## config.mk

```make
export PLATFORM = asap7
export DESIGN_NAME = vov_frame_collector
export DESIGN_NICKNAME = d
export VERILOG_FILES = /design/src/rtl/vov_frame_collector.sv
export SDC_FILE = /design/constraint.sdc
export NUM_CORES = 1
export LEC_CHECK = 0
export BUFFER_PORTS_ARGS = -buffer_cell BUFx3_ASAP7_75t_R
export CAP_MARGIN = 20
export CELL_PAD_IN_SITES_DETAIL_PLACEMENT = 1
export CELL_PAD_IN_SITES_GLOBAL_PLACEMENT = 2
export CORE_UTILIZATION = 30
export CORNER = BC
export CTS_CLUSTER_SIZE = 12
export DETAILED_ROUTE_END_ITERATION = 8
export PLACE_DENSITY_LB_ADDON = 0.1
export REMOVE_ABC_BUFFERS = 1
export SLEW_MARGIN = 20
export SYNTH_ARGS = -nofsm -noshare
export SYNTH_HDL_FRONTEND = slang
export SYNTH_SLANG_ARGS = --single-unit
export TNS_END_PERCENT = 30
```

## constraint.sdc

```tcl
# times in ps, capacitances in fF
create_clock -name clk -period 245 [get_ports clk]
set_input_delay 36.75 -clock clk [delete_from_list [all_inputs] [get_ports clk]]
set_output_delay 36.75 -clock clk [all_outputs]
set_load 3 [all_outputs]
```

## src/rtl/vov_frame_collector.sv

```systemverilog
// vov_frame_collector
//
// Downstream consumer of the IPV reducer's vov output. It follows the
// reducer's fixed output phase from reset, samples each valid K-bit vov word,
// packs W consecutive words into a frame, and queues complete frames in a
// first-word-fall-through FIFO for a valid/ready consumer. A frame that
// completes while the FIFO is full (with no pop on the same edge) is dropped
// and the sticky overflow flag is raised.
//
// Optional feature macro: VOV_FRAME_COLLECTOR_POPCNT_EN
//   defined   : ones count of each frame is stored with it and shown on out_pop
//   undefined : no popcount logic, out_pop is tied to 0
//
// Ports:
//   clk        in   clock
//   rst_n      in   asynchronous active-low reset
//   vov        in   reducer output word, meaningful only on sample edges
//   clr        in   synchronous flush of FIFO, frame assembly and overflow
//   out_valid  out  FIFO non-empty
//   out_ready  in   consumer accepts the head frame
//   out_data   out  head frame, word 0 in the low K bits
//   out_pop    out  ones count of the head frame
//   fill       out  number of frames queued
//   overflow   out  sticky: a completed frame was dropped
module vov_frame_collector #(
  parameter int K     = 4,
  parameter int STALL = 3,
  parameter int W     = 4,
  parameter int DEPTH = 4,
  localparam int FRAME_W = W * K,
  localparam int POP_W   = $clog2(FRAME_W + 1),
  localparam int FILL_W  = $clog2(DEPTH) + 1
) (
  input  logic               clk,
  input  logic               rst_n,
  input  logic [K-1:0]       vov,
  input  logic               clr,
  output logic               out_valid,
  input  logic               out_ready,
  output logic [FRAME_W-1:0] out_data,
  output logic [POP_W-1:0]   out_pop,
  output logic [FILL_W-1:0]  fill,
  output logic               overflow
);

  localparam int PH_W  = $clog2(K + STALL);
  localparam int IDX_W = $clog2(W);
  localparam int PTR_W = $clog2(DEPTH);
  localparam logic [FILL_W-1:0] FULL_LEVEL = FILL_W'(DEPTH);

  // Phase tracker: a lead-in of K+STALL edges, then one sample every K edges.
  // It is only cleared by rst_n because the reducer ignores clr.
  typedef enum logic {PH_LEAD, PH_STEADY} phase_t;

  phase_t           ph_state, ph_state_nx;
  logic [PH_W-1:0]  ph_cnt, ph_cnt_nx;
  logic             sample;

  always_ff @(posedge clk or negedge rst_n) begin
    if (!rst_n) begin
      ph_state <= PH_LEAD;
      ph_cnt   <= '0;
    end else begin
      ph_state <= ph_state_nx;
      ph_cnt   <= ph_cnt_nx;
    end
  end

  // sample is high during the cycle whose closing edge is a sample edge.
  always_comb begin
    ph_state_nx = ph_state;
    ph_cnt_nx   = ph_cnt + PH_W'(1);
    sample      = 1'b0;
    case (ph_state)
      PH_LEAD: begin
        if (ph_cnt == PH_W'(K + STALL - 1)) begin
          sample      = 1'b1;
          ph_cnt_nx   = '0;
          ph_state_nx = PH_STEADY;
        end
      end
      PH_STEADY: begin
        if (ph_cnt == PH_W'(K - 1)) begin
          sample    = 1'b1;
          ph_cnt_nx = '0;
        end
      end
      default: begin
        ph_state_nx = PH_LEAD;
        ph_cnt_nx   = '0;
      end
    endcase
  end

  // Frame assembly: words 0..W-2 wait in slots; the last word goes straight
  // into the pushed frame together with the stored slots.
  logic [IDX_W-1:0]       word_idx;
  logic [(W-1)*K-1:0]     slots;
  logic [FRAME_W-1:0]     frame;
  logic                   last_word;
  logic                   push_req;

  assign last_word = (word_idx == IDX_W'(W - 1));
  assign frame     = {vov, slots};
  assign push_req  = sample && last_word && !clr;

  always_ff @(posedge clk or negedge rst_n) begin
    if (!rst_n) begin
      word_idx <= '0;
      slots    <= '0;
    end else if (clr) begin
      word_idx <= '0;
    end else if (sample) begin
      if (last_word) begin
        word_idx <= '0;
      end else begin
        word_idx <= word_idx + IDX_W'(1);
        for (int i = 0; i < W - 1; i++) begin
          if (word_idx == IDX_W'(i)) slots[i*K +: K] <= vov;
        end
      end
    end
  end

  // FIFO control: a full FIFO still accepts a push when the head is popped
  // on the same edge, so the level stays unchanged.
  logic [FRAME_W-1:0] mem [DEPTH];
  logic [PTR_W-1:0]   rd_ptr, wr_ptr;
  logic               full, pop, push_ok, drop;

  assign full      = (fill == FULL_LEVEL);
  assign out_valid = (fill != '0);
  assign pop       = out_valid && out_ready && !clr;
  assign push_ok   = push_req && (!full || pop);
  assign drop      = push_req && full && !pop;

  always_ff @(posedge clk or negedge rst_n) begin
    if (!rst_n) begin
      rd_ptr   <= '0;
      wr_ptr   <= '0;
      fill     <= '0;
      overflow <= 1'b0;
      for (int i = 0; i < DEPTH; i++) mem[i] <= '0;
    end else if (clr) begin
      rd_ptr   <= '0;
      wr_ptr   <= '0;
      fill     <= '0;
      overflow <= 1'b0;
    end else begin
      if (push_ok) begin
        mem[wr_ptr] <= frame;
        wr_ptr      <= wr_ptr + PTR_W'(1);
      end
      if (pop) rd_ptr <= rd_ptr + PTR_W'(1);
      case ({push_ok, pop})
        2'b10:   fill <= fill + FILL_W'(1);
        2'b01:   fill <= fill - FILL_W'(1);
        default: fill <= fill;
      endcase
      if (drop) overflow <= 1'b1;
    end
  end

  // Head frame is shown only while valid so an empty FIFO presents zeros.
  assign out_data = out_valid ? mem[rd_ptr] : '0;

`ifdef VOV_FRAME_COLLECTOR_POPCNT_EN
  // Ones count is computed once at push time and travels with the frame.
  logic [POP_W-1:0] pop_mem [DEPTH];
  logic [POP_W-1:0] frame_pop;

  always_comb begin
    frame_pop = '0;
    for (int i = 0; i < FRAME_W; i++) frame_pop = frame_pop + POP_W'(frame[i]);
  end

  always_ff @(posedge clk or negedge rst_n) begin
    if (!rst_n) begin
      for (int i = 0; i < DEPTH; i++) pop_mem[i] <= '0;
    end else if (!clr && push_ok) begin
      pop_mem[wr_ptr] <= frame_pop;
    end
  end

  assign out_pop = out_valid ? pop_mem[rd_ptr] : '0;
`else
  assign out_pop = '0;
`endif

endmodule

```

==> results of run 1 <==
==> layer usage <==
layer,share of wire (%),vias up
M4,4.5,36
M7,0,-
M2,42,2737
M1,-,1708
M5,2.0,0
M3,51,181
M6,0,0
==> layout make-up <==
class                   instances  area [um^2]  area share [%]
clock inverters                 4       0.3645          0.4361
clock buffers                  12        1.560           1.866
flip-flops and latches         90        34.12           40.82
well taps                     112        3.266           3.907
multi-input cells             298        30.88           36.94
repair buffers                 57        7.115           8.512
tie cells                      95        4.155           4.971
inverters                      48        2.129           2.547
==> sequential cells by signal (all words and copies together) (netlist names) <==
name,flops
word_idx,2
ph_cnt,3
wr_ptr,2
mem,64
fill,3
slots,12
overflow,1
ph_state,1
rd_ptr,2
==> metrics by stage <==
step / instance area [um^2] / power [W] / cells / utilization (%)
global placement: 78.19 / 0.0005857 / 690 / 33.96
global route: 83.59 / 0.0009871 / 716 / 36.30
detailed placement: 78.19 / 0.0005859 / 690 / 33.96
floorplan: 70.35 / 0.0005459 / 531 / -
finish: 83.59 / 0.0009569 / 716 / 36.30
CTS: 83.32 / 0.0009668 / 715 / 36.19
==> final timing paths <==
check | to | slack [ps] | depth (start not counted)
setup / recovery | out_data[15] | -6 | 6
hold / removal | mem[42] | 4 | 2
setup reg to reg | mem[8] | 6 | 6
hold reg to reg | mem[38] | 40 | 1
max in group asynchronous | mem[16] | 190 | 2
min in group clk | mem[45] | 5 | 2
==> worst reg2reg max path, stage by stage (launching register included) <==
cell and delay, ps:
DFFASRHQNx1 55, INVx2 14, OR4x2 38, AO21x2 26, OR4x2 54, AND2x2 31
AOI21x1 9
==> cells in the final DEF (no fill, tap or decap), types with 2 or more instances in the layout <==
cell type     n
AND2x2       60
OAI21x1       2
NAND2x2      16
AND4x1        3
NOR2x1        8
BUFx3        37
OR4x2         7
AO21x1       22
BUFx10        2
AOI21x1      51
INVx2         2
BUFx8         2
AND3x1        8
INVx5         2
INVx1        46
DFFASRHQNx1  90
BUFx12        2
TIEHIx1      90
BUFx6f       13
OA211x2      35
NAND2x1      38
OA21x2       32
OR3x1         3
AND2x4        2
BUFx16f       3
TIELOx1       5
BUFx4         9
==> Yosys cell counts, drive strengths merged (5+ instances only) <==
cell | instances | share of area [%]
OA211 | 35 | 5.8
DFFASRHQN | 90 | 49
INV | 48 | 3.0
NAND2 | 54 | 6.8
AOI21 | 51 | 8.5
BUF | 44 | 5.2
AND3 | 8 | 1.0
AO21 | 23 | 2.9
OR4 | 8 | 1.3
NOR2 | 9 | 1.2
AND2 | 62 | 7.9
OR3 | 5 | 0.71
OA21 | 32 | 4.7
==> cell families (layout without fill, tap and decap cells) <==
kind of cell / count (synthesis) / count (layout) / share of synthesized area, %
compound gates: 143 / 143 / 22.24
xor+xnor: 2 / 2 / 0.4586
buf+inv: 92 / 121 / 8.276
flops: 90 / 90 / 48.78
other cells: 2 / 95 / 0.1251
simple gates: 153 / 153 / 20.12
==> timing repair <==
item,CTS,global route
cloned,5,1
setup buffers,4,0
gates resized for setup,27,2
hold buffers,0,0
pin swaps,24,4
endpoints found under the setup margin,12,20
==> power by group <==
group / switching [W] / total, W / internal, W / leakage [nW]
combinational: 0.0000587 / 0.000107 / 0.0000480 / 41.9
clock: 0.000206 / 0.000379 / 0.000173 / 1.57
sequential: 0.0000200 / 0.000471 / 0.000451 / 11.1
total: 0.000285 / 0.000957 / 0.000672 / 54.6
==> impl_metrics.ini, run 1 <==
[outcome]
status = complete, but fails checks
violations = setup timing

[route]
wl_m4_um = 74
avgViaCountPerCell = 6.511
firstDrtPassIters = 3
drt_wl_total_mm = 1.651
drt_iter0_drc = 68
m3RoutedLength_um = 841
post_drt_wl_per_cell_um = 2.306
drc_errors = 0
ant_nets = 0
wl_m2_um = 701
vias = 4662

[floorplan]
dieArea_um2 = 298.2
die-width_um = 17.27
start_util_pct = 30.38
core_area_um2 = 230.2
rows = 56
die_h_um = 17.27
io_pins = 34

[sta]
setup_tns_ps = -36.37
slew_violations = 0
period_minus_slack_ps = 250.6
fmax_ghz = 3.991
whs_ps = 4.088
finalCritPeriodShare_pct = 102.3
maxSlewHeadroom_pct = 42.50
setup_viol = 16
rsz0062_at_grt = true
worst_pin_slew_ps = 184.0
finalClockSkew_ps = 3.286
hold_viol = 0
setup_ws_ps = -5.559

[clock_tree]
cts-buffers-inserted = 9
insertion_delay_ps = 49
cts_tree = built
clk_pin_slew_ps = 21
cts_root_buf = BUFx4
cts_buffer_depth = 2
cts.sink_count = 90
htree_num_levels = 3

[critical_path]
crit_buf_inv = 3
path_cells = BUFx3, BUFx24, NAND2x2, OA211x2, OA21x2, BUFx6f
cp-end-kind = primary output
cpMaxStageDelayCell = DFFASRHQNx1
rr_startpoint = ph_cnt[0]
path_max_fanout = 9
start_kind = register
worstPathArrival_ps = 214
crit_family = flip-flops
worstPathRequired_ps = 208
slowest_delay_ps = 52
startpoint = rd_ptr[1]
crit_type = reg -> out

[placement]
port_buffers = 28
dpl.hpwl_mm = 1.007
finalWeightedCongestion = 0.5237
post-place-ws_ps = 9.250

[cells_and_area]
antenna_cells = 0
nFillCells = 1326
area_growth_pct = 19.51
drive_gt1_share_pct = 39.07
nNetsFinal = 607

[grt]
grt_overflow = 0
top_usage_layer = M2
grt_util_all_layers_pct = 6.882
grt_pass1_vias = 4597
m3_usage_pct = 14.64
grt_max_degree = 91
grtUsagem2_pct = 15.94
grt_pass1_wl_mm = 2.539
m4_usage_pct = 1.081

[run]
drv_cap = 0

[yosys]
synth_area_um2 = 69.94
synthDistinctLibCells = 33
yosys_register_bits = 90
async_reset_ff_share_pct = 100.0
synth_flop_cell = DFFASRHQNx1
netlist_instances = 482
yosys_warnings = 1
ys_seq_area_share_pct = 48.78
avgSynthCellArea_um2 = 0.1451

[pwr]
power.leakage_nw = 54.59
peakVddDrop_mv = 2.702
power_density_nw_per_um2 = 11450

[min_path]
hold_path_class = in -> async
(Power assumes the default switching activity.)
==> run 2: changes to the inputs <==
--- a/config.mk
+++ b/config.mk
@@ -9,13 +9,12 @@
 export CAP_MARGIN = 20
 export CELL_PAD_IN_SITES_DETAIL_PLACEMENT = 1
 export CELL_PAD_IN_SITES_GLOBAL_PLACEMENT = 2
-export CORE_UTILIZATION = 30
+export CORE_UTILIZATION = 42
 export CORNER = BC
 export CTS_CLUSTER_SIZE = 12
 export DETAILED_ROUTE_END_ITERATION = 8
-export PLACE_DENSITY_LB_ADDON = 0.1
+export PLACE_DENSITY = 0.84
 export REMOVE_ABC_BUFFERS = 1
-export SLEW_MARGIN = 20
 export SYNTH_ARGS = -nofsm -noshare
 export SYNTH_HDL_FRONTEND = slang
 export SYNTH_SLANG_ARGS = --single-unit
==> impl_metrics.ini, run 2 (synthesis results as in run 1) <==
[route]
drc_errors = 0
drt_wl_total_mm = 1.524
post_drt_wl_per_cell_um = 2.168
firstDrtPassIters = 4
drt_iter0_drc = 146
ant_nets = 0
avgViaCountPerCell = 6.674
vias = 4692

[run]
drv_cap = 0

[grt]
grt_util_all_layers_pct = 7.940
grt_overflow = 0
grt_pass1_vias = 4440
grt_max_degree = 66
grt_pass1_wl_mm = 2.273

[sta]
setup_ws_ps = -4.505
fmax_ghz = 4.008
rsz0062_at_grt = true
setup_tns_ps = -40.17
worst_pin_slew_ps = 98.55
slew_violations = 0
setup_viol = 15
finalClockSkew_ps = 3.964
hold_viol = 0
maxSlewHeadroom_pct = 69.20
finalCritPeriodShare_pct = 101.8
period_minus_slack_ps = 249.5

[floorplan]
start_util_pct = 42.88
die-width_um = 14.90
rows = 47
die_h_um = 14.90
core_area_um2 = 163.1
dieArea_um2 = 222.1
io_pins = 34

[cells_and_area]
area_growth_pct = 20.45
largest_reg_flops = 64
final_cells = 703
final_cell_mix = 90 x DFFASRHQNx1, 90 x TIEHIx1, 60 x AND2x2
largest-register = mem
nNetsFinal = 613
drive_gt1_share_pct = 40.89
final_cell_area_um2 = 84.24
antenna_cells = 0
reg_top3 = mem x64, slots x12
utilization_pct = 51.65

[clock_tree]
cts-buffers-inserted = 9
htree_num_levels = 3
cts_tree = built
insertion_delay_ps = 50
cts.sink_count = 90
cts_buffer_depth = 2
clk_pin_slew_ps = 20
cts_root_buf = BUFx4

[pwr]
seqPwrFrac_pct = 49.7
internal_power_w = 0.0006752
swShare_pct = 28.64
power_density_nw_per_um2 = 11230
pwr-share-clk_pct = 39.0
p_comb_share_pct = 11.2
power.leakage_nw = 57.07
peakVddDrop_mv = 3.113
power.switching_w = 0.0002711

[critical_path]
start_kind = register
cp-end-kind = primary output
worstPathArrival_ps = 213
crit_type = reg -> out
path_max_fanout = 5
worstPathRequired_ps = 208

[min_path]
hold_path_class = in -> async

[placement]
finalWeightedCongestion = 0.5185
dpl-instance-area_um2 = 77.38
dpl.hpwl_um = 948.3
place_inst = 668
port_buffers = 28

[outcome]
violations = setup timing
status = complete, but fails checks
==> run 2: cell types whose count changed in the layout (fill, tap and decap cells not counted) <==
cell,delta
INVx3,+1
BUFx3,+1
BUFx12,+1
BUFx2,+1
INVx2,+1
NAND2x1,-7
INVx5,-2
BUFx6f,+2
BUFx8,-1
BUFx12f,+1
NAND2x2,+7
INVx1,-1
BUFx4f,+1
==> run 2: worst paths after layout <==
kind,from,endpoint,slack [ps],depth (start not counted)
worst max-delay path,rd_ptr[1],out_data[13],-5,7
max in group asynchronous,rst_n,mem[18],165,3
worst min-delay path,rst_n,mem[47],1,2
min in group clk,vov[3],mem[15],4,2
worst max register to register,ph_state,mem[55],3,6
worst min register to register,mem[34],mem[34],39,1
==> run 2: power groups by stage <==
stage / logic, W / clock network (W) / registers (W)
2_1_floorplan: 0.0000637 / 0 / 0.000482
3_3_place_gp: 0.0000994 / 0 / 0.000484
3_5_place_dp: 0.000100 / 0 / 0.000484
4_1_cts: 0.000101 / 0.000375 / 0.000470
5_1_grt: 0.000112 / 0.000390 / 0.000471
6_report: 0.000106 / 0.000369 / 0.000470
==> run 2: what timing repair did <==
action | 4_1_cts | 5_1_grt
endpoints found under the hold margin | 19 | 0
pin swaps | 0 | 27
endpoints found under the setup margin | 16 | 41
hold buffers | 1 | 0
resized for setup | 2 | 41
cloned | 0 | 6
setup buffers | 0 | 13
==> run 2: critical path, stage by stage, from the launching register on <==
cell         delay, ps
DFFASRHQNx1         44
BUFx6f              18
BUFx24              19
BUFx12f             15
NAND2x2              5
OA211x2             25
OA21x2              18
BUFx6f              13
==> run 2: area by class of cell <==
type	instances	area [um^2]
fill	1062	78.85
sequential	90	34.12
multi-input combinational	298	31.29
timing repair buffer	63	7.946
tie	95	4.155
tap	94	2.741
inverter	48	2.143
clock buffer	12	1.618
clock inverter	3	0.2333
==> run 2: layer usage <==
layer	wire (um)	share of wire [%]	GRT usage, %
M2	590	39	17.46
M3	814	53	17.19
M4	91	6.0	1.702
M5	28	1.8	2.137
M6	0	0	0
M7	0	0	0
==> run 2: stage by stage <==
stage | total power, W | setup WS, ps | hold WS [ps]
floorplan | 0.0005459 | -42.74 | 19.85
global placement | 0.0005831 | 11.80 | 39.44
detailed placement | 0.0005842 | 6.151 | 39.81
CTS | 0.0009462 | 0.2189 | 3.345
global route | 0.0009737 | -11.14 | 1.497
finish | 0.0009464 | -4.505 | 1.037
==> run 3: changes to the inputs <==
==> constraint.sdc (replaced) <==
# times in ps, capacitances in fF
create_clock -name clk -period 275 [get_ports clk]
set_input_delay 41.25 -clock clk [delete_from_list [all_inputs] [get_ports clk]]
set_output_delay 41.25 -clock clk [all_outputs]
set_load 3 [all_outputs]
==> impl_metrics.ini, run 3 (synthesis results as in run 1) <==
[outcome]
status = finished, final reports clean

[clock_tree]
cts_tree = built
cts_root_buf = BUFx4
postCtsSetupRepairBufs = 0
clk_pin_slew_ps = 21
cts_buffer_depth = 2
htree_num_levels = 3
cts.sink_count = 90
insertion_delay_ps = 49
cts-buffers-inserted = 9

[sta]
maxSlewHeadroom_pct = 55.23
setup_viol = 0
finalClockSkew_ps = 3.138
hold_viol = 0
slew_violations = 0
finalCritPeriodShare_pct = 95.14
fmax_ghz = 3.822
setup_ws_ps = 13.37
worst_pin_slew_ps = 143.3
rsz0062_at_grt = false
period_minus_slack_ps = 261.6

[pwr]
swShare_pct = 28.62
power.switching_w = 0.0002380
p_comb_share_pct = 10.6
internal_power_w = 0.0005936
seqPwrFrac_pct = 50.4
power.total_w = 0.0008316
power_density_nw_per_um2 = 10610
power.leakage_nw = 45.80
pwr-share-clk_pct = 39.0
peakVddDrop_mv = 2.659

[run]
drv_cap = 0

[grt]
grt_max_degree = 66
grt_pass1_wl_mm = 2.220
grt_pass1_vias = 4322
grt_overflow = 0
grt_util_all_layers_pct = 7.785

[critical_path]
worstPathRequired_ps = 234
startpoint = rd_ptr[0]
reg2reg_to = mem[55]
r2r_setup_slack_ps = 32
start_kind = register
path_max_fanout = 18
rr_worst_depth = 6
crit_type = reg -> out
worstPathArrival_ps = 220
rr_startpoint = ph_cnt[0]
cp-end-kind = primary output

[placement]
finalWeightedCongestion = 0.5102
dpl-instance-area_um2 = 76.36
port_buffers = 28
post-place-ws_ps = 36.64
place_inst = 661
dpl.hpwl_um = 912.7

[route]
wl_m2_um = 548
wl_m4_um = 60
dr.max_layer_used = M5
drt_iter0_drc = 77
m3RoutedLength_um = 733
post_drt_wl_per_cell_um = 2.022
vias = 4517
avgViaCountPerCell = 6.662
ant_nets = 0
drt_wl_total_mm = 1.371
drc_errors = 0
firstDrtPassIters = 4

[min_path]
hold_path_class = in -> async

[cells_and_area]
reg_top3 = mem x64, slots x12
largest-register = mem
multiInputGateArea_um2 = 30.01
register_area_um2 = 34.12
final_cell_area_um2 = 78.35
final_cell_mix = 90 x DFFASRHQNx1, 90 x TIEHIx1, 60 x AND2x2
nFillCells = 1063
nNetsFinal = 587
drive_gt1_share_pct = 34.42
area_growth_pct = 12.03
antenna_cells = 0
largest_reg_flops = 64
final_cells = 678

[floorplan]
io_pins = 34
dieArea_um2 = 222.1
rows = 47
core_area_um2 = 163.1
die-width_um = 14.90
start_util_pct = 42.88
die_h_um = 14.90
## run 3: cell types whose count changed in the layout (fill, tap and decap cells not counted), sizes merged
| cell | delta |
|---|---|
| BUF | -25 |
## run 3: routing by layer
metal,GRT usage [%],vias to the layer above
M7,0,-
M6,0,0
M5,2.137,0
M4,1.527,33
M3,16.85,153
M2,17.23,2663
M1,-,1668
## run 3: worst max-delay path by stage
stage                        to  slack [ps]  cells after the start
global placement        mem[51]          41                      6
finish              out_data[3]          13                      4
floorplan           out_data[0]         -17                      3
global route        out_data[3]           4                      4
detailed placement      mem[55]          37                      6
CTS                 out_data[7]         0.9                      3
## run 3: what timing repair did
item,in CTS,in global routing
endpoints found under the setup margin,0,16
hold buffers,0,1
endpoints found under the hold margin,0,1
gates resized for setup,0,1
## run 3: cell type report
cell class                 count  share of cell area (%)
clock buffer                  13                   2.084
sequential                    90                   43.54
tap                           94                   3.498
timing repair buffer          37                   4.261
multi-input combinational    298                   38.30
inverter                      48                   2.717
clock inverter                 3                  0.2977
tie                           95                   5.303
## run 3: per-stage QoR
step           utilization (%)  setup TNS (ps)  hold slack [ps]
2_1_floorplan                -          -275.7            24.35
3_3_place_gp             46.82               0            39.42
3_5_place_dp             46.82               0            39.87
4_1_cts                  47.96               0           0.5750
5_1_grt                  48.04               0            5.681
6_report                 48.04               0            6.180
## run 3: critical path: stages, from the launching register on
cell and delay [ps]:
DFFASRHQNx1 45, INVx1 41, OA211x2 50, OA21x2 17
BUFx3 15
## run 3: power groups by stage
stage,Clock [W],Combinational (W),Sequential (W)
final,0.000325,0.0000879,0.000419
after floorplan,0,0.0000567,0.000430
after global placement,0,0.0000870,0.000431
after global routing,0.000344,0.0000933,0.000420
after detailed placement,0,0.0000877,0.000431
after CTS,0.000329,0.0000879,0.000419
